**src/rtl/mesh_job_scheduler_if.sv**
```systemverilog
`default_nettype none
// ============================================================================
// Module      : mesh_job_scheduler_if
// Description : Handshake and bus bundle between the host/DMA side, the job
//               scheduler and the systolic mesh.
//               Host side  : job_valid/job_ready, w_valid/w_ready/w_data,
//                            res_valid/res_ready/res_data, busy
//               Mesh side  : mesh_start, mesh_pl_valid/addr/data, mesh_result
//               slave  modport = scheduler view, master modport = host/mesh view.
//               job_reuse exists only when MESH_SCHED_REUSE_EN is defined.
// Revision    : 1.0 - initial release
// ============================================================================
interface mesh_job_scheduler_if #(
    parameter int DW    = 8,
    parameter int ROWS  = 8,
    parameter int ROW_W = 3,
    parameter int COL_W = 5,
    parameter int ACC_W = 16
);
    logic                     job_valid;
    logic                     job_ready;
`ifdef MESH_SCHED_REUSE_EN
    logic                     job_reuse;
`endif
    logic                     w_valid;
    logic                     w_ready;
    logic [DW-1:0]            w_data;
    logic                     mesh_start;
    logic                     mesh_pl_valid;
    logic [ROW_W+COL_W-1:0]   mesh_pl_addr;
    logic [DW-1:0]            mesh_pl_data;
    logic [ROWS*ACC_W-1:0]    mesh_result;
    logic                     res_valid;
    logic                     res_ready;
    logic [ROWS*ACC_W-1:0]    res_data;
    logic                     busy;

    modport slave (
`ifdef MESH_SCHED_REUSE_EN
        input  job_reuse,
`endif
        input  job_valid,
        input  w_valid,
        input  w_data,
        input  mesh_result,
        input  res_ready,
        output job_ready,
        output w_ready,
        output mesh_start,
        output mesh_pl_valid,
        output mesh_pl_addr,
        output mesh_pl_data,
        output res_valid,
        output res_data,
        output busy
    );

    modport master (
`ifdef MESH_SCHED_REUSE_EN
        output job_reuse,
`endif
        output job_valid,
        output w_valid,
        output w_data,
        output mesh_result,
        output res_ready,
        input  job_ready,
        input  w_ready,
        input  mesh_start,
        input  mesh_pl_valid,
        input  mesh_pl_addr,
        input  mesh_pl_data,
        input  res_valid,
        input  res_data,
        input  busy
    );
endinterface
`default_nettype wire

```
**src/rtl/mesh_job_scheduler.sv**
```systemverilog
`default_nettype none
// ============================================================================
// Module      : mesh_job_scheduler
// Description : Runs one matrix-vector job on the systolic mesh: streams a
//               ROWS x COLS weight tile into the preload port (row-major),
//               pulses mesh_start, waits RUN_CYCLES, then holds the captured
//               mesh result behind a valid/ready handshake.
// Ports       : clk, rst (synchronous, active high)
//               bus (mesh_job_scheduler_if.slave) - job, weight stream,
//               preload, start, result and busy signals.
// Option      : MESH_SCHED_REUSE_EN - adds job_reuse; a reuse job skips the
//               tile load when a full tile has been loaded since reset.
// Revision    : 1.0 - initial release
// ============================================================================
module mesh_job_scheduler #(
    parameter int DW         = 8,
    parameter int ROWS       = 8,
    parameter int COLS       = 32,
    parameter int ROW_W      = 3,
    parameter int COL_W      = 5,
    parameter int ACC_W      = 16,
    parameter int RUN_CYCLES = 40,
    parameter int RUN_W      = 6
) (
    input  wire logic              clk,
    input  wire logic              rst,
    mesh_job_scheduler_if.slave    bus
);

    localparam logic [ROW_W-1:0] ROW_LAST = ROW_W'(ROWS - 1);
    localparam logic [COL_W-1:0] COL_LAST = COL_W'(COLS - 1);
    localparam logic [RUN_W-1:0] RUN_LAST = RUN_W'(RUN_CYCLES - 1);

    typedef enum logic [2:0] {
        S_IDLE  = 3'd0,
        S_LOAD  = 3'd1,
        S_START = 3'd2,
        S_RUN   = 3'd3,
        S_DONE  = 3'd4
    } state_t;

    state_t                   state;
    logic [ROW_W-1:0]         row;
    logic [COL_W-1:0]         col;
    logic [RUN_W-1:0]         run_cnt;

    // Registered copies of every output; they are updated in the same
    // always_ff as the state so they always agree with it.
    logic                     job_ready_q;
    logic                     w_ready_q;
    logic                     start_q;
    logic                     pl_valid_q;
    logic [ROW_W+COL_W-1:0]   pl_addr_q;
    logic [DW-1:0]            pl_data_q;
    logic                     res_valid_q;
    logic [ROWS*ACC_W-1:0]    res_data_q;
    logic                     busy_q;
`ifdef MESH_SCHED_REUSE_EN
    logic                     loaded;
`endif

    always_ff @(posedge clk) begin
        if (rst) begin
            state       <= S_IDLE;
            row         <= '0;
            col         <= '0;
            run_cnt     <= '0;
            job_ready_q <= 1'b1;
            w_ready_q   <= 1'b0;
            start_q     <= 1'b0;
            pl_valid_q  <= 1'b0;
            pl_addr_q   <= '0;
            pl_data_q   <= '0;
            res_valid_q <= 1'b0;
            res_data_q  <= '0;
            busy_q      <= 1'b0;
`ifdef MESH_SCHED_REUSE_EN
            loaded      <= 1'b0;
`endif
        end else begin
            // Strobes default low; they are raised for exactly one cycle.
            start_q    <= 1'b0;
            pl_valid_q <= 1'b0;

            case (state)
                S_IDLE: begin
                    if (bus.job_valid) begin
                        row         <= '0;
                        col         <= '0;
                        job_ready_q <= 1'b0;
                        busy_q      <= 1'b1;
`ifdef MESH_SCHED_REUSE_EN
                        if (bus.job_reuse && loaded) begin
                            state <= S_START;
                        end else begin
                            state     <= S_LOAD;
                            w_ready_q <= 1'b1;
                        end
`else
                        state     <= S_LOAD;
                        w_ready_q <= 1'b1;
`endif
                    end
                end

                S_LOAD: begin
                    if (bus.w_valid && w_ready_q) begin
                        pl_valid_q <= 1'b1;
                        pl_addr_q  <= {row, col};
                        pl_data_q  <= bus.w_data;
                        if (col == COL_LAST) begin
                            col <= '0;
                            if (row == ROW_LAST) begin
                                // Last beat: the write appears next cycle,
                                // while START runs, so mesh_start trails it.
                                state     <= S_START;
                                w_ready_q <= 1'b0;
`ifdef MESH_SCHED_REUSE_EN
                                loaded    <= 1'b1;
`endif
                            end else begin
                                row <= row + 1'b1;
                            end
                        end else begin
                            col <= col + 1'b1;
                        end
                    end
                end

                S_START: begin
                    start_q <= 1'b1;
                    run_cnt <= '0;
                    state   <= S_RUN;
                end

                S_RUN: begin
                    // Counter is 0 in the mesh_start cycle, so the result is
                    // valid exactly RUN_CYCLES cycles after the pulse.
                    if (run_cnt == RUN_LAST) begin
                        res_data_q  <= bus.mesh_result;
                        res_valid_q <= 1'b1;
                        state       <= S_DONE;
                    end else begin
                        run_cnt <= run_cnt + 1'b1;
                    end
                end

                S_DONE: begin
                    if (bus.res_ready) begin
                        res_valid_q <= 1'b0;
                        job_ready_q <= 1'b1;
                        busy_q      <= 1'b0;
                        state       <= S_IDLE;
                    end
                end

                default: begin
                    state       <= S_IDLE;
                    job_ready_q <= 1'b1;
                    w_ready_q   <= 1'b0;
                    res_valid_q <= 1'b0;
                    busy_q      <= 1'b0;
                end
            endcase
        end
    end

    assign bus.job_ready     = job_ready_q;
    assign bus.w_ready       = w_ready_q;
    assign bus.mesh_start    = start_q;
    assign bus.mesh_pl_valid = pl_valid_q;
    assign bus.mesh_pl_addr  = pl_addr_q;
    assign bus.mesh_pl_data  = pl_data_q;
    assign bus.res_valid     = res_valid_q;
    assign bus.res_data      = res_data_q;
    assign bus.busy          = busy_q;

endmodule
`default_nettype wire

```
**src/flat_wrapper.sv**
```systemverilog
// flat-port wrapper written by rule: the top's interface ports become plain ports
module mesh_job_scheduler_flat 
#(
    parameter int DW         = 8,
    parameter int ROWS       = 8,
    parameter int COLS       = 32,
    parameter int ROW_W      = 3,
    parameter int COL_W      = 5,
    parameter int ACC_W      = 16,
    parameter int RUN_CYCLES = 40,
    parameter int RUN_W      = 6
)
  (clk, rst, bus_job_valid, bus_w_valid, bus_w_data, bus_mesh_result, bus_res_ready, bus_job_ready, bus_w_ready, bus_mesh_start, bus_mesh_pl_valid, bus_mesh_pl_addr, bus_mesh_pl_data, bus_res_valid, bus_res_data, bus_busy);
  mesh_job_scheduler_if #(.DW(DW), .ROWS(ROWS), .ROW_W(ROW_W), .COL_W(COL_W), .ACC_W(ACC_W)) bus_i ();
  input  wire logic clk;
  input  wire logic rst;
  input wire logic [$bits(bus_i.job_valid)-1:0] bus_job_valid;
  input wire logic [$bits(bus_i.w_valid)-1:0] bus_w_valid;
  input wire logic [$bits(bus_i.w_data)-1:0] bus_w_data;
  input wire logic [$bits(bus_i.mesh_result)-1:0] bus_mesh_result;
  input wire logic [$bits(bus_i.res_ready)-1:0] bus_res_ready;
  output wire logic [$bits(bus_i.job_ready)-1:0] bus_job_ready;
  output wire logic [$bits(bus_i.w_ready)-1:0] bus_w_ready;
  output wire logic [$bits(bus_i.mesh_start)-1:0] bus_mesh_start;
  output wire logic [$bits(bus_i.mesh_pl_valid)-1:0] bus_mesh_pl_valid;
  output wire logic [$bits(bus_i.mesh_pl_addr)-1:0] bus_mesh_pl_addr;
  output wire logic [$bits(bus_i.mesh_pl_data)-1:0] bus_mesh_pl_data;
  output wire logic [$bits(bus_i.res_valid)-1:0] bus_res_valid;
  output wire logic [$bits(bus_i.res_data)-1:0] bus_res_data;
  output wire logic [$bits(bus_i.busy)-1:0] bus_busy;
  assign bus_i.job_valid = bus_job_valid;
  assign bus_i.w_valid = bus_w_valid;
  assign bus_i.w_data = bus_w_data;
  assign bus_i.mesh_result = bus_mesh_result;
  assign bus_i.res_ready = bus_res_ready;
  assign bus_job_ready = bus_i.job_ready;
  assign bus_w_ready = bus_i.w_ready;
  assign bus_mesh_start = bus_i.mesh_start;
  assign bus_mesh_pl_valid = bus_i.mesh_pl_valid;
  assign bus_mesh_pl_addr = bus_i.mesh_pl_addr;
  assign bus_mesh_pl_data = bus_i.mesh_pl_data;
  assign bus_res_valid = bus_i.res_valid;
  assign bus_res_data = bus_i.res_data;
  assign bus_busy = bus_i.busy;
  mesh_job_scheduler #(.DW(DW), .ROWS(ROWS), .COLS(COLS), .ROW_W(ROW_W), .COL_W(COL_W), .ACC_W(ACC_W), .RUN_CYCLES(RUN_CYCLES), .RUN_W(RUN_W)) u_core (.clk(clk), .rst(rst), .bus(bus_i));
endmodule
```
**config.mk**
```make
export PLATFORM = ihp-sg13g2
export DESIGN_NAME = mesh_job_scheduler_flat
export DESIGN_NICKNAME = d
export VERILOG_FILES = /design/src/rtl/mesh_job_scheduler_if.sv /design/src/rtl/mesh_job_scheduler.sv /design/src/flat_wrapper.sv
export SDC_FILE = /design/constraint.sdc
export NUM_CORES = 1
export LEC_CHECK = 0
export BUFFER_PORTS_ARGS = -buffer_cell sg13g2_buf_2
export CORE_MARGIN = 18
export CORE_UTILIZATION = 50
export DETAILED_ROUTE_END_ITERATION = 10
export PLACE_DENSITY = 0.88
export SLEW_MARGIN = 20
export SYNTH_ARGS = -nofsm -noshare
export SYNTH_HDL_FRONTEND = slang
export SYNTH_SLANG_ARGS = --single-unit
```
**constraint.sdc**
```tcl
create_clock -name clk -period 2.2 [get_ports clk]
set_input_delay 0.44 -clock clk [delete_from_list [all_inputs] [get_ports clk]]
set_output_delay 0.44 -clock clk [all_outputs]
set_load 0.02 [all_outputs]
```
; ---- After elaboration in Yosys (flattened, before gate mapping)
; Index checks and enable logic that the tools add are counted.
[op_classes]
add_sub_neg = 3
n_eq_ne = 15
mux = 32
bitwise = 4
n_reduce_logical = 17
[op_table]
columns = cell, count
row1 = $mux 3, 10
row2 = $mux 5, 3
row3 = $pmux 3 s5, 1
row4 = $pmux 1 s3, 4
row5 = $pmux 6 s2, 1
row6 = $mux 1, 10
row7 = $pmux 5 s2, 1
row8 = $reduce_and 5->1, 2
row9 = $reduce_and 3->1, 3
row10 = $reduce_or 3->1, 3
row11 = $ne 2x1->1 const B, 4
row12 = $ne 2x2->1 const B, 4
row13 = $add 6x1->6 const B, 1
row14 = $eq 3x2->1 const B, 2
row15 = $eq 3x3->1 const B, 2
row16 = $eq 6x6->1 const B, 1
row17 = $mux 6, 1
row18 = $pmux 3 s2, 1
row19 = $reduce_and 2->1, 3
row20 = $reduce_and 6->1, 1
row21 = $add 5x1->5 const B, 1
row22 = $eq 5x5->1 const B, 1
row23 = $not 1->1, 4
row24 = $reduce_bool 2->1, 2
row25 = other kinds (5), 5
[word_totals]
ff_bits = 167
inputBits = 141
output_inout_bits = 150
wordCells = 84

; ---- Logic depth before layout (Yosys ltp)
; Gate-level depths: netlist of the first run.
[logic_depth]
word_depth = 5
ltp_mapped = 10
mapped_depth_nobuf = 5

; ---- Worst setup path after synthesis of the first run
; No wires, ideal clock.
[synth_timing]
path_type = input -> register
from = in bus_w_valid
to = reg u_core.pl_data_q[0] (netlist: u_core.bus.mesh_pl_data[0])
setup_time_ns = 0.129
t_arrival_ns = 1.052
required_time_ns = 2.071
path_slack_ns = 1.019
cell_stages = 7
n_path_buf = 2
path_cell_list = nand3_1 a21oi_2 nand2_1 buf_4 buf_4 nand2_1 a21oi_1
[synth_between]
elab_chain_cells = 2
[synth_lines]
columns = item, line_no
row1 = start: declaration, flat_wrapper.sv:18  ; input wire logic [$bits(bus_i.w_valid)-1:0] bus_w_valid;
row2 = $logic_and 1x1->1, mesh_job_scheduler.sv:107  ; if (bus.w_valid && w_ready_q) begin
row3 = $reduce_and 2->1 (no line), n/a
row4 = end signal: assignment, mesh_job_scheduler.sv:110  ; pl_data_q <= bus.w_data;
row5 = end: declaration, mesh_job_scheduler.sv:54  ; logic [DW-1:0] pl_data_q;
; Every way passes these cells.
; A chain may end at the register's enable or synchronous reset.

; ---- Final worst setup path of the first run
[layout_timing]
from = reg u_core.run_cnt[0]
to = reg u_core.res_data_q[102] (netlist: u_core.bus.res_data[102])
[layout_between]
elab_chain_cells = 2
[layout_lines]
columns = item, line_no
row1 = start: declaration, mesh_job_scheduler.sv:45  ; logic [RUN_W-1:0] run_cnt;
row2 = start signal: assignment, mesh_job_scheduler.sv:144  ; run_cnt <= run_cnt + 1'b1;
row3 = $eq 6x6->1, mesh_job_scheduler.sv:139  ; if (run_cnt == RUN_LAST) begin
row4 = $reduce_and 2->1 (no line), n/a
row5 = end signal: assignment, mesh_job_scheduler.sv:140  ; res_data_q <= bus.mesh_result;
row6 = end: declaration, mesh_job_scheduler.sv:56  ; logic [ROWS*ACC_W-1:0] res_data_q;
; Every way passes these cells.

==> results of run 1 <==
## synth_stat cells, types with 3 or more instances
cell	count	share of area, %
a21oi_1	55	3.4
buf_8	14	2.2
buf_1	23	1.1
xor2_1	6	0.59
nor3_1	5	0.31
and2_1	5	0.31
inv_1	4	0.15
o21ai_1	7	0.43
nand4_1	4	0.30
buf_4	7	0.69
nand3_1	11	0.68
nor2_1	14	0.69
buf_2	3	0.19
dfrbpq_1	167	56
nor2b_1	6	0.37
nand2b_1	4	0.25
a21oi_2	101	10
nand2_1	193	9.5
nand2_2	109	8.1
buf_16	12	3.7
## stage by stage
stage,cell area (sq um),hold WS [ns],setup WS [ns]
final,19650,0.2329,0.4304
after global routing,19650,0.1969,0.2804
after CTS,19650,0.2162,0.4051
after detailed placement,18110,0.2833,0.4271
after global placement,18100,0.2787,0.5757
after floorplan,15880,0.2874,1.019
## per-layer routing
layer,vias to the layer above,track usage [%],routed length (um)
Metal3,71,14.08,12890
Metal1,3525,-,-
Metal4,0,0,400
Metal2,2953,26.80,18810
Metal5,-,0,0
## registers in the layout, summed over array words and instances, names as in the netlist
register	cells
u_core.bus.busy	1
u_core.bus.job_ready	1
u_core.bus.mesh_pl_addr	8
u_core.bus.mesh_pl_data	8
u_core.bus.mesh_pl_valid	1
u_core.bus.mesh_start	1
u_core.bus.res_data	128
u_core.bus.res_valid	1
u_core.bus.w_ready	1
u_core.col	5
u_core.row	3
u_core.run_cnt	6
u_core.state	3
## power by group through the flow
stage / sequential [mW] / clock [mW] / combinational (mW)
4_1_cts: 4.16 / 3.18 / 0.306
3_3_place_gp: 4.20 / 0 / 0.299
2_1_floorplan: 4.20 / 0 / 0.156
6_report: 4.16 / 3.14 / 0.313
3_5_place_dp: 4.20 / 0 / 0.304
5_1_grt: 4.16 / 3.32 / 0.347
## how the worst max path moves through the flow
stage                                    from                                      end  slack, ns  cells past startpoint
2_1_floorplan                     bus_w_valid  u_core.bus.mesh_pl_data[0]$_SDFFE_PP0P_       1.02                      7
3_3_place_gp   u_core.run_cnt[0]$_SDFFE_PP0P_     u_core.bus.res_data[55]$_SDFFE_PP0P_       0.58                      7
3_5_place_dp   u_core.run_cnt[0]$_SDFFE_PP0P_    u_core.bus.res_data[102]$_SDFFE_PP0P_       0.43                      8
4_1_cts        u_core.run_cnt[0]$_SDFFE_PP0P_    u_core.bus.res_data[102]$_SDFFE_PP0P_       0.41                      8
5_1_grt        u_core.run_cnt[0]$_SDFFE_PP0P_    u_core.bus.res_data[102]$_SDFFE_PP0P_       0.28                      8
6_report       u_core.run_cnt[0]$_SDFFE_PP0P_    u_core.bus.res_data[102]$_SDFFE_PP0P_       0.43                      8
## cell families (layout without fill, tap and decap cells)
| kind of cell | Yosys count | after routing |
|---|---|---|
| AND/OR/NAND/NOR | 361 | 361 |
| multiplexers | 1 | 1 |
| buffers and inverters | 63 | 436 |
| XOR/XNOR | 6 | 6 |
| flip-flops | 167 | 167 |
| AO/OA/AOI/OAI | 165 | 165 |
| other | 1 | 167 |
## worst max-delay path, cell delays in order (launching register included)
cell      delay (ns)
dfrbpq_1        0.20
and2_1          0.16
nand4_1         0.34
nor2_2          0.29
buf_8           0.15
buf_2           0.09
buf_1           0.23
nand2_2         0.11
a21oi_2         0.08
## area by class of cell
type                            count  share of cell area [%]
Clock buffer                       49                   7.653
Clock inverter                      7                  0.1939
Multi-Input combinational cell    533                   26.96
Sequential cell                   167                   41.63
Tie cell                          167                   6.167
Timing Repair Buffer              376                   17.29
Inverter                            4                  0.1108
==> reports/results.ini, run 1 <==
[outcome]
outcome=finished, violations left
violations=fanout limit

[clock_network]
cts_tree=done
hold_buffers=0
clock-sinks=167
cts_resized=0
htreeDepth=5
clockBufferDepth=3
clk_latency_ns=0.37
root_buffer=buf_8
cts_buffers=49
clkTransAtPathRegs_ns=0.03
post-cts-setup-buffers=0

[detailed_routing]
routed_via_density=5.026
wire_per_inst_um=24.63
drt_wl_total_mm=32.10
antenna_left=0
drt_first_pass_iters=4
first_iter_violations=318
vias=6549
drcViolationCount=0

[finish]
final-seq-area_sq_um=8181
layout.cells.most_common=buf_2
diodes=0
fill_cells=1407
postLayoutCoreUtil_pct=67.62
final_nets=1439
multiInputGateArea_sq_um=5298
final_cell_mix=298 x buf_2, 193 x nand2_1, 167 x dfrbpq_1, 167 x tiehi, 109 x nand2_2
fin_cells=1303
syn2layout_area_growth_pct=33.89
drive_above_1_share_pct=43.59

[synthesis]
synthXorXnorAreaFrac_pct=0.5933
synth-seq-area-share_pct=55.74
synth_area_sq_um=14680
synth_compound_area_share_pct=13.99
synthDistinctLibCells=31
syn_area_per_cell_sq_um=19.21
synth_warnings=1
syn_inst=764
ys_ff_latch=167
synth_comb_area_leader=simple AND/OR/NAND/NOR gates
ys.flop_type=dfrbpq_1
synthMuxAreaShare_pct=0.1236
synth-simple-area-share_pct=21.38

[power_and_ir_drop]
p_comb_share_pct=4.1
p_total_mw=7.621
clockPowerShare_pct=41.3
cellPowerDensity_nw_per_um2=387.8
swShare_pct=15.60
p_switching_mw=1.189
p_int_mw=6.431
sequentialPowerShare_pct=54.6
p_leak_nw=723.5
ir_worst_vdd_mv=8.248

[worst_setup_path]
start_kind=flip-flop
required_ns=2.44
reg2reg_depth=8
path_class=flip-flop to flip-flop
r2r_slack_ns=0.43
rr_startpoint=u_core.run_cnt[0]$_SDFFE_PP0P_
endpoint_kind=flip-flop
critPathMaxFanout=8
r2r_end=u_core.bus.res_data[102]$_SDFFE_PP0P_
cp_data_arrival_time_ns=2.01

[sta]
period_share_pct=80.44
maxSlewHeadroom_pct=86.34
drv_fanout=1
tightest_slew_ns=0.3426
finalSetupViolCount=0
clock.fmax_mhz=565.1
min_period_ns=1.770
fin_skew_ns=0.01282
drv_slew=0
rsz0062_at_grt=no
setup-tns-final_ns=0
hold_viol_final=0

[placed_design]
placed_cells=1247
placement.io_buffers=290
dp.final_hpwl_mm=26.40
gp_congestion=0.5700

[floorplan]
rows=45
initial_core_util_pct=50.50
nWellTaps=0
dieArea_sq_um=42990
die_h_um=207.3
die_width_um=207.3
coreArea_sq_um=29070
num_io_pins=291

[hold_path]
worstHoldStart=bus_w_data[4]
min_to=u_core.bus.mesh_pl_data[4]$_SDFFE_PP0P_
hold-path-cell-count=3
hold_class=primary input to flip-flop

[global_route]
grt-ovfl-total=0
grt_pass1_wl_mm=48.44
grt_pass1_vias=6956
grt_max_degree=17
antenna_found_initial=0
grt_use_total_pct=9.871

[job]
max_cap_violations=0

No activity file was read; power rests on OpenSTA's default activity.
==> run 2, diff against run 1 <==
--- a/config.mk
+++ b/config.mk
@@ -7,9 +7,9 @@
 export LEC_CHECK = 0
 export BUFFER_PORTS_ARGS = -buffer_cell sg13g2_buf_2
 export CORE_MARGIN = 18
-export CORE_UTILIZATION = 50
+export CORE_UTILIZATION = 47
 export DETAILED_ROUTE_END_ITERATION = 10
-export PLACE_DENSITY = 0.88
+export PLACE_DENSITY = 0.86
 export SLEW_MARGIN = 20
 export SYNTH_ARGS = -nofsm -noshare
 export SYNTH_HDL_FRONTEND = slang
==> constraint.sdc (replaced) <==
create_clock -name clk -period 1.4 [get_ports clk]
set_input_delay 0.28 -clock clk [delete_from_list [all_inputs] [get_ports clk]]
set_output_delay 0.28 -clock clk [all_outputs]
set_load 0.02 [all_outputs]
==> run 2 against run 1 <==
The run still ends with fanout limit unresolved; flip-flop and latch count unchanged; critical path depth shrank 1; final area grew 0.94%; sequential share of layout area down 0.38 points; maximum frequency grew 39%; clock skew fell by 0.0072 ns; via count rose by 0.78%; core utilization fell by 2.8 points; worst setup slack lost 0.30 ns; clock power increased by 58%; sequential power grew 57%; non-clock buffer count increased by 8; critical endpoint is now u_core.col[3]$_SDFFE_PP0P_; highest routed layer unchanged.
==> reports/results.ini, run 2 (synthesized netlist as in run 1, its figures left out) <==
[power_and_ir_drop]
p_leak_nw=822.5  ; +14%
clockPowerShare_pct=41.3  ; about the same
p_switching_mw=1.887  ; +59%
p_int_mw=10.12  ; +57%
p_comb_share_pct=4.3  ; +0.2 points
ir_worst_vdd_mv=20.40  ; +150%
swShare_pct=15.71  ; +0.11 points
cellPowerDensity_nw_per_um2=605.4  ; +56%
sequentialPowerShare_pct=54.5  ; about the same

[clock_network]
clockBufferDepth=3  ; unchanged
htreeDepth=5  ; unchanged
cts_buffers=49  ; unchanged
clk_latency_ns=0.37  ; about the same
clock-sinks=167  ; unchanged
root_buffer=buf_8
cts_tree=done
clkTransAtPathRegs_ns=0.03  ; about the same
hold_buffers=0  ; unchanged
post-cts-setup-buffers=0  ; unchanged
cts_resized=0  ; unchanged

[finish]
syn2layout_area_growth_pct=35.15
fin_cells=1311  ; +0.61%
largest_register_ffs=128  ; unchanged
diodes=0  ; unchanged
multiInputGateArea_sq_um=5305  ; +0.14%
fill_cells=1478  ; +5.0%
drive_above_1_share_pct=45.69  ; +2.1 points
postLayoutCoreUtil_pct=64.77  ; -2.8 points
final_nets=1447  ; +0.56%
final-seq-area_sq_um=8183  ; about the same
final_cell_mix=317 x buf_2, 192 x nand2_1, 167 x tiehi
layout.cells.most_common=buf_2
design_area_sq_um=19840  ; +0.94%

[sta]
setup_ws_ns=0.1279  ; -0.3025 ns
period_share_pct=90.86  ; +10 points
tightest_slew_ns=0.2366  ; -0.1061 ns
drv_slew=0  ; unchanged
finalSetupViolCount=0  ; unchanged
min_period_ns=1.272  ; -0.4975 ns
clock.fmax_mhz=786.1  ; +39%
hold_viol_final=0  ; unchanged
setup-tns-final_ns=0  ; unchanged
fin_skew_ns=0.005607  ; -0.007210 ns
drv_fanout=1  ; unchanged
maxSlewHeadroom_pct=90.57  ; +4.2 points

[hold_path]
min_to=u_core.bus.res_data[86]$_SDFFE_PP0P_
hold-path-cell-count=3  ; unchanged
hold_class=primary input to flip-flop
worstHoldStart=bus_mesh_result[86]

[placed_design]
post-place-ws_ns=0.1066  ; -0.3204 ns
placed_cell_area_sq_um=18270  ; +0.87%
dp.final_hpwl_mm=26.08  ; -1.2%
placed_cells=1255  ; +0.64%
gp_congestion=0.5646  ; -0.95%
placement.io_buffers=290  ; unchanged

[detailed_routing]
route.metal4.wl_um=638  ; +60%
antenna_left=0  ; unchanged
wl_metal2_mm=17.79  ; -5.4%
drt_wl_total_mm=31.76  ; -1.1%
route.metal3.wl_mm=13.33  ; +3.4%
top_layer_used=Metal4
drt_first_pass_iters=4  ; unchanged
vias=6600  ; +0.78%
wire_per_inst_um=24.22  ; -1.7%
routed_via_density=5.034  ; +0.16%
first_iter_violations=305  ; -4.1%
drcViolationCount=0  ; unchanged

[global_route]
grt_use_total_pct=9.245  ; -0.63 points
antenna_found_initial=0  ; unchanged
grt_max_degree=17  ; unchanged
grt_pass1_vias=6934  ; -0.32%
grt-ovfl-total=0  ; unchanged
grt_pass1_wl_mm=48.15  ; -0.59%

[floorplan]
rows=46  ; +2.2%
nWellTaps=0  ; unchanged
coreArea_sq_um=30630  ; +5.4%
die_width_um=212.7  ; +2.6%
initial_core_util_pct=47.92  ; -2.6 points
num_io_pins=291  ; unchanged
die_h_um=212.7  ; +2.6%
dieArea_sq_um=45250  ; +5.3%

[outcome]
outcome=finished, violations left
violations=fanout limit

[worst_setup_path]
rr_startpoint=u_core.state[0]$_SDFFE_PP0P_
critPathMaxFanout=6  ; -2
r2r_end=u_core.col[3]$_SDFFE_PP0P_
path_class=flip-flop to flip-flop
reg2reg_depth=7  ; -1
cp_data_arrival_time_ns=1.52  ; -0.49 ns
start_kind=flip-flop
crit_start=u_core.state[0]$_SDFFE_PP0P_
required_ns=1.64  ; -0.80 ns
endpoint_kind=flip-flop
r2r_slack_ns=0.13  ; -0.30 ns

[job]
max_cap_violations=0  ; unchanged

[run 2: layout make-up]
type / instances / share of cell area, %
sequential: 167 / 41.25
tie: 167 / 6.109
multi-input combinational: 533 / 26.74
clock inverter: 7 / 0.1921
clock buffer: 49 / 7.582
inverter: 4 / 0.1097
timing repair buffer: 384 / 18.02
[run 2: how the worst max path moves through the flow]
stage                                         endpoint  slack [ns]  cells past startpoint
5_1_grt            u_core.bus.res_data[7]$_SDFFE_PP0P_     -0.0002                      8
3_3_place_gp   u_core.bus.mesh_pl_data[4]$_SDFFE_PP0P_        0.15                      7
6_report                    u_core.col[3]$_SDFFE_PP0P_        0.13                      7
4_1_cts        u_core.bus.mesh_pl_addr[6]$_SDFFE_PP0P_        0.09                      6
2_1_floorplan     u_core.bus.res_data[14]$_SDFFE_PP0P_        0.24                      9
3_5_place_dp      u_core.bus.res_data[45]$_SDFFE_PP0P_        0.11                      8
[run 2: critical path, stage by stage, from the launching register on]
cell	delay, ns
dfrbpq_1	0.24
buf_1	0.14
nand3_1	0.19
a21oi_2	0.13
buf_2	0.13
nand4_1	0.14
xor2_1	0.12
nor2_1	0.06
[run 2: through the flow]
| step | hold WS, ns | total power, mW |
|---|---|---|
| 2_1_floorplan | 0.2874 | 6.848 |
| 3_3_place_gp | 0.2781 | 7.085 |
| 3_5_place_dp | 0.2830 | 7.096 |
| 4_1_cts | 0.04512 | 12.07 |
| 5_1_grt | 0.04848 | 12.35 |
| 6_report | 0.08062 | 12.01 |
[run 2: metal layers]
layer,vias to the layer above,track usage (%)
Metal5,-,0
Metal2,2943,23.96
Metal3,109,14.11
Metal4,0,0
Metal1,3548,-
[run 2: power groups by stage]
stage               combinational [mW]  sequential, mW  clock, mW
floorplan                        0.246            6.60          0
global placement                 0.489            6.60          0
detailed placement               0.499            6.60          0
CTS                              0.501            6.54       5.02
global route                     0.570            6.54       5.24
finish                           0.513            6.54       4.95
==> run 3, diff against run 2 <==
--- a/config.mk
+++ b/config.mk
@@ -5,11 +5,12 @@
 export SDC_FILE = /design/constraint.sdc
 export NUM_CORES = 1
 export LEC_CHECK = 0
+export ABC_AREA = 1
 export BUFFER_PORTS_ARGS = -buffer_cell sg13g2_buf_2
 export CORE_MARGIN = 18
 export CORE_UTILIZATION = 47
 export DETAILED_ROUTE_END_ITERATION = 10
-export PLACE_DENSITY = 0.86
+export PLACE_DENSITY = 0.87
 export SLEW_MARGIN = 20
 export SYNTH_ARGS = -nofsm -noshare
 export SYNTH_HDL_FRONTEND = slang
==> run 3 against run 2 <==
The run still ends with fanout limit unresolved; worst setup slack lost 0.055 ns; global-route usage about the same; synthesized area decreased by 1.3%; count of clock-buffer cells in the layout unchanged; clock skew increased by 0.0012 ns; clock power about the same; hold slack barely moved; register-to-register slack worse by 0.06 ns; sequential share of layout area grew 0.56 points; via count increased by 3.5%; largest power group unchanged.
==> reports/results.ini, run 3 <==
[outcome]
outcome=finished, violations left
violations=fanout limit

[finish]
largest_register_ffs=128  ; unchanged
layout.cells.most_common=buf_2
design_area_sq_um=19580  ; -1.3%
fin_cells=1332  ; +1.6%
diodes=0  ; unchanged
final_nets=1468  ; +1.5%
syn2layout_area_growth_pct=35.18  ; about the same
drive_above_1_share_pct=37.99  ; -7.7 points
final_cell_mix=316 x buf_2, 167 x tiehi, 165 x dfrbpq_1
postLayoutCoreUtil_pct=64.26  ; -0.51 points

[global_route]
grt_use_total_pct=9.287  ; +0.042 points
grt_max_degree=17  ; unchanged
grt_pass1_vias=6824  ; -1.6%
antenna_found_initial=0  ; unchanged
grt-ovfl-total=0  ; unchanged
grt_pass1_wl_mm=47.78  ; -0.78%

[detailed_routing]
antenna_left=0  ; unchanged
routed_via_density=5.129  ; +1.9%
vias=6832  ; +3.5%
route.metal4.wl_um=815  ; +28%
route.metal3.wl_mm=12.32  ; -7.6%
wire_per_inst_um=23.99  ; -0.97%
drcViolationCount=0  ; unchanged
drt_wl_total_mm=31.95  ; +0.62%
first_iter_violations=351  ; +15%
drt_first_pass_iters=4  ; unchanged
wl_metal2_mm=18.81  ; +5.8%

[worst_setup_path]
cp_num_cells=8  ; +1
timing.critical_path.buf_inv=4  ; +2
endpoint_kind=flip-flop
path_cells=inv_2 > nor2_2 > nor2b_2 > buf_8 > buf_2 > buf_2 > o21ai_1 > a21oi_2
crit_family=buffers and inverters
reg2reg_depth=8  ; +1
cp-endpoint=u_core.bus.res_data[113]$_SDFFE_PP0P_
start_kind=flip-flop
crit_top_cell=buf_2
cp_data_arrival_time_ns=1.57  ; +0.05 ns
r2r_end=u_core.bus.res_data[113]$_SDFFE_PP0P_
critPathMaxFanout=7  ; +1
rr_startpoint=u_core.state[0]$_SDFFE_PP0P_
r2r_slack_ns=0.07  ; -0.06 ns
path_class=flip-flop to flip-flop
crit_start=u_core.state[0]$_SDFFE_PP0P_
cpMaxStageDelayCell=dfrbpq_1
required_ns=1.64  ; about the same
cpPeakStageDelay_ns=0.23  ; about the same

[floorplan]
dieArea_sq_um=44740  ; -1.1%
num_io_pins=291  ; unchanged
initial_core_util_pct=47.53  ; -0.39 points
rows=46  ; unchanged
nWellTaps=0  ; unchanged
die_width_um=211.5  ; -0.56%
die_h_um=211.5  ; -0.56%
coreArea_sq_um=30460  ; -0.54%

[job]
max_cap_violations=0  ; unchanged

[sta]
maxSlewHeadroom_pct=92.57  ; +2.0 points
drv_fanout=1  ; unchanged
fin_skew_ns=0.006780  ; +0.001173 ns
whs_ns=0.08031  ; -0.0003046 ns
drv_slew=0  ; unchanged
finalSetupViolCount=0  ; unchanged
period_share_pct=94.82  ; +4.0 points
setup-tns-final_ns=0  ; unchanged
setup_ws_ns=0.07246  ; -0.05543 ns
tightest_slew_ns=0.1862  ; -0.05032 ns
clock.fmax_mhz=753.3  ; -4.2%
hold_viol_final=0  ; unchanged
min_period_ns=1.328  ; +0.05543 ns

[synthesis]
synth_top_cell_by_area=dfrbpq_1
syn_inst=784  ; +2.6%
syn_area_per_cell_sq_um=18.47  ; -3.9%
ys.flop_type=dfrbpq_1
yosysTopAreaCellShare_pct=56.50  ; +0.76 points
synth_area_sq_um=14480  ; -1.3%
synth-seq-area-share_pct=56.50  ; +0.76 points
synthDistinctLibCells=26  ; -16%
synth_area_leaders=dfrbpq_1 56%, a21oi_2 10%, o21ai_1 9.4%, inv_1 5.9%, a21oi_1 3.8%
synth.most_common_cell=dfrbpq_1
synth_warnings=1  ; unchanged
synthTopCellsByCount=167 x dfrbpq_1, 157 x inv_1, 150 x o21ai_1
ys_ff_latch=167  ; unchanged

[power_and_ir_drop]
ir_worst_vdd_mv=14.21  ; -30%
cellPowerDensity_nw_per_um2=640.9  ; +5.9%
p_leak_nw=830.7  ; +0.99%
p_total_mw=12.55  ; +4.5%

[placed_design]
dp.final_hpwl_mm=25.94  ; -0.55%
placement.io_buffers=290  ; unchanged
post-place-ws_ns=-0.004709  ; -0.1113 ns
placed_cell_area_sq_um=18000  ; -1.5%
placed_cells=1275  ; +1.6%
gp_congestion=0.5808  ; +2.9%

[clock_network]
clock-sinks=167  ; unchanged
cts_tree=done
root_buffer=buf_8
cts_buffers=49  ; unchanged
htreeDepth=5  ; unchanged
clockBufferDepth=3  ; unchanged
hold_buffers=0  ; unchanged
clk_latency_ns=0.37  ; about the same
clkTransAtPathRegs_ns=0.03  ; about the same

[hold_path]
hold_class=primary input to flip-flop

## run 3: changes by cell type in the layout (fill, tap and decap cells not counted), moves of 6 or more
cell,previous run,this run
nand2_1,192,29
buf_1,49,42
nand2_2,110,4
inv_1,11,164
o21ai_1,7,150
a21oi_1,55,61
## run 3: worst reg2reg max path, delay by kind of cell, from the launching register on
| kind | cells | stage delay (ns) |
|---|---|---|
| AO/OA/AOI/OAI | 2 | 0.17 |
| buffers and inverters | 4 | 0.48 |
| flip-flops | 1 | 0.23 |
| AND/OR/NAND/NOR | 2 | 0.32 |
## run 3: where the power goes
group	switching [mW]	internal (mW)	total (mW)
Sequential	0.0643	6.64	6.70
Combinational	0.563	0.347	0.910
Clock	1.53	3.40	4.93
Total	2.16	10.4	12.5
## run 3: how the worst min path moves through the flow
stage / cells past startpoint / end / start / slack [ns]
floorplan: 2 / u_core.run_cnt[3]$_SDFFE_PP0P_ / u_core.run_cnt[3]$_SDFFE_PP0P_ / 0.27
detailed placement: 2 / u_core.col[4]$_SDFFE_PP0P_ / u_core.col[4]$_SDFFE_PP0P_ / 0.30
global route: 3 / u_core.bus.res_data[43]$_SDFFE_PP0P_ / bus_mesh_result[43] / 0.05
CTS: 3 / u_core.bus.res_data[47]$_SDFFE_PP0P_ / bus_mesh_result[47] / 0.05
global placement: 2 / u_core.bus.res_valid$_SDFFE_PP0P_ / u_core.bus.res_valid$_SDFFE_PP0P_ / 0.29
finish: 3 / u_core.bus.res_data[64]$_SDFFE_PP0P_ / bus_mesh_result[64] / 0.08
## run 3: kinds of logic (layout without fill, tap and decap cells)
| kind of cell | count (synthesis) | in the layout | share of synthesized area, % |
|---|---|---|---|
| XOR/XNOR | 1 | 1 | 0.1002 |
| flip-flops | 167 | 167 | 56.50 |
| buffers and inverters | 213 | 595 | 14.57 |
| AO/OA/AOI/OAI | 316 | 316 | 23.69 |
| AND/OR/NAND/NOR | 86 | 86 | 5.087 |
| other | 1 | 167 | 0.05012 |
## run 3: layer usage
layer	part of all wire, %	global-route usage (%)	vias up
Metal2	59	25.63	3085
Metal4	2.6	0.04955	0
Metal5	0	0	-
Metal3	39	12.95	151
Metal1	-	-	3596
## run 3: cell type report
type / count / area [sq um]
clock buffers: 49 / 1504
clock inverters: 7 / 38.10
fillers: 1493 / 10890
inverters: 162 / 898.1
multi-input cells: 403 / 4182
flip-flops and latches: 167 / 8185
tie cells: 167 / 1212
repair buffers: 377 / 3556
## run 3: timing repair
item,CTS,global route
setup endpoints to repair,1,55
setup buffers,0,1
hold endpoints to repair,0,0
gates resized for setup,1,9
pin swaps,0,1
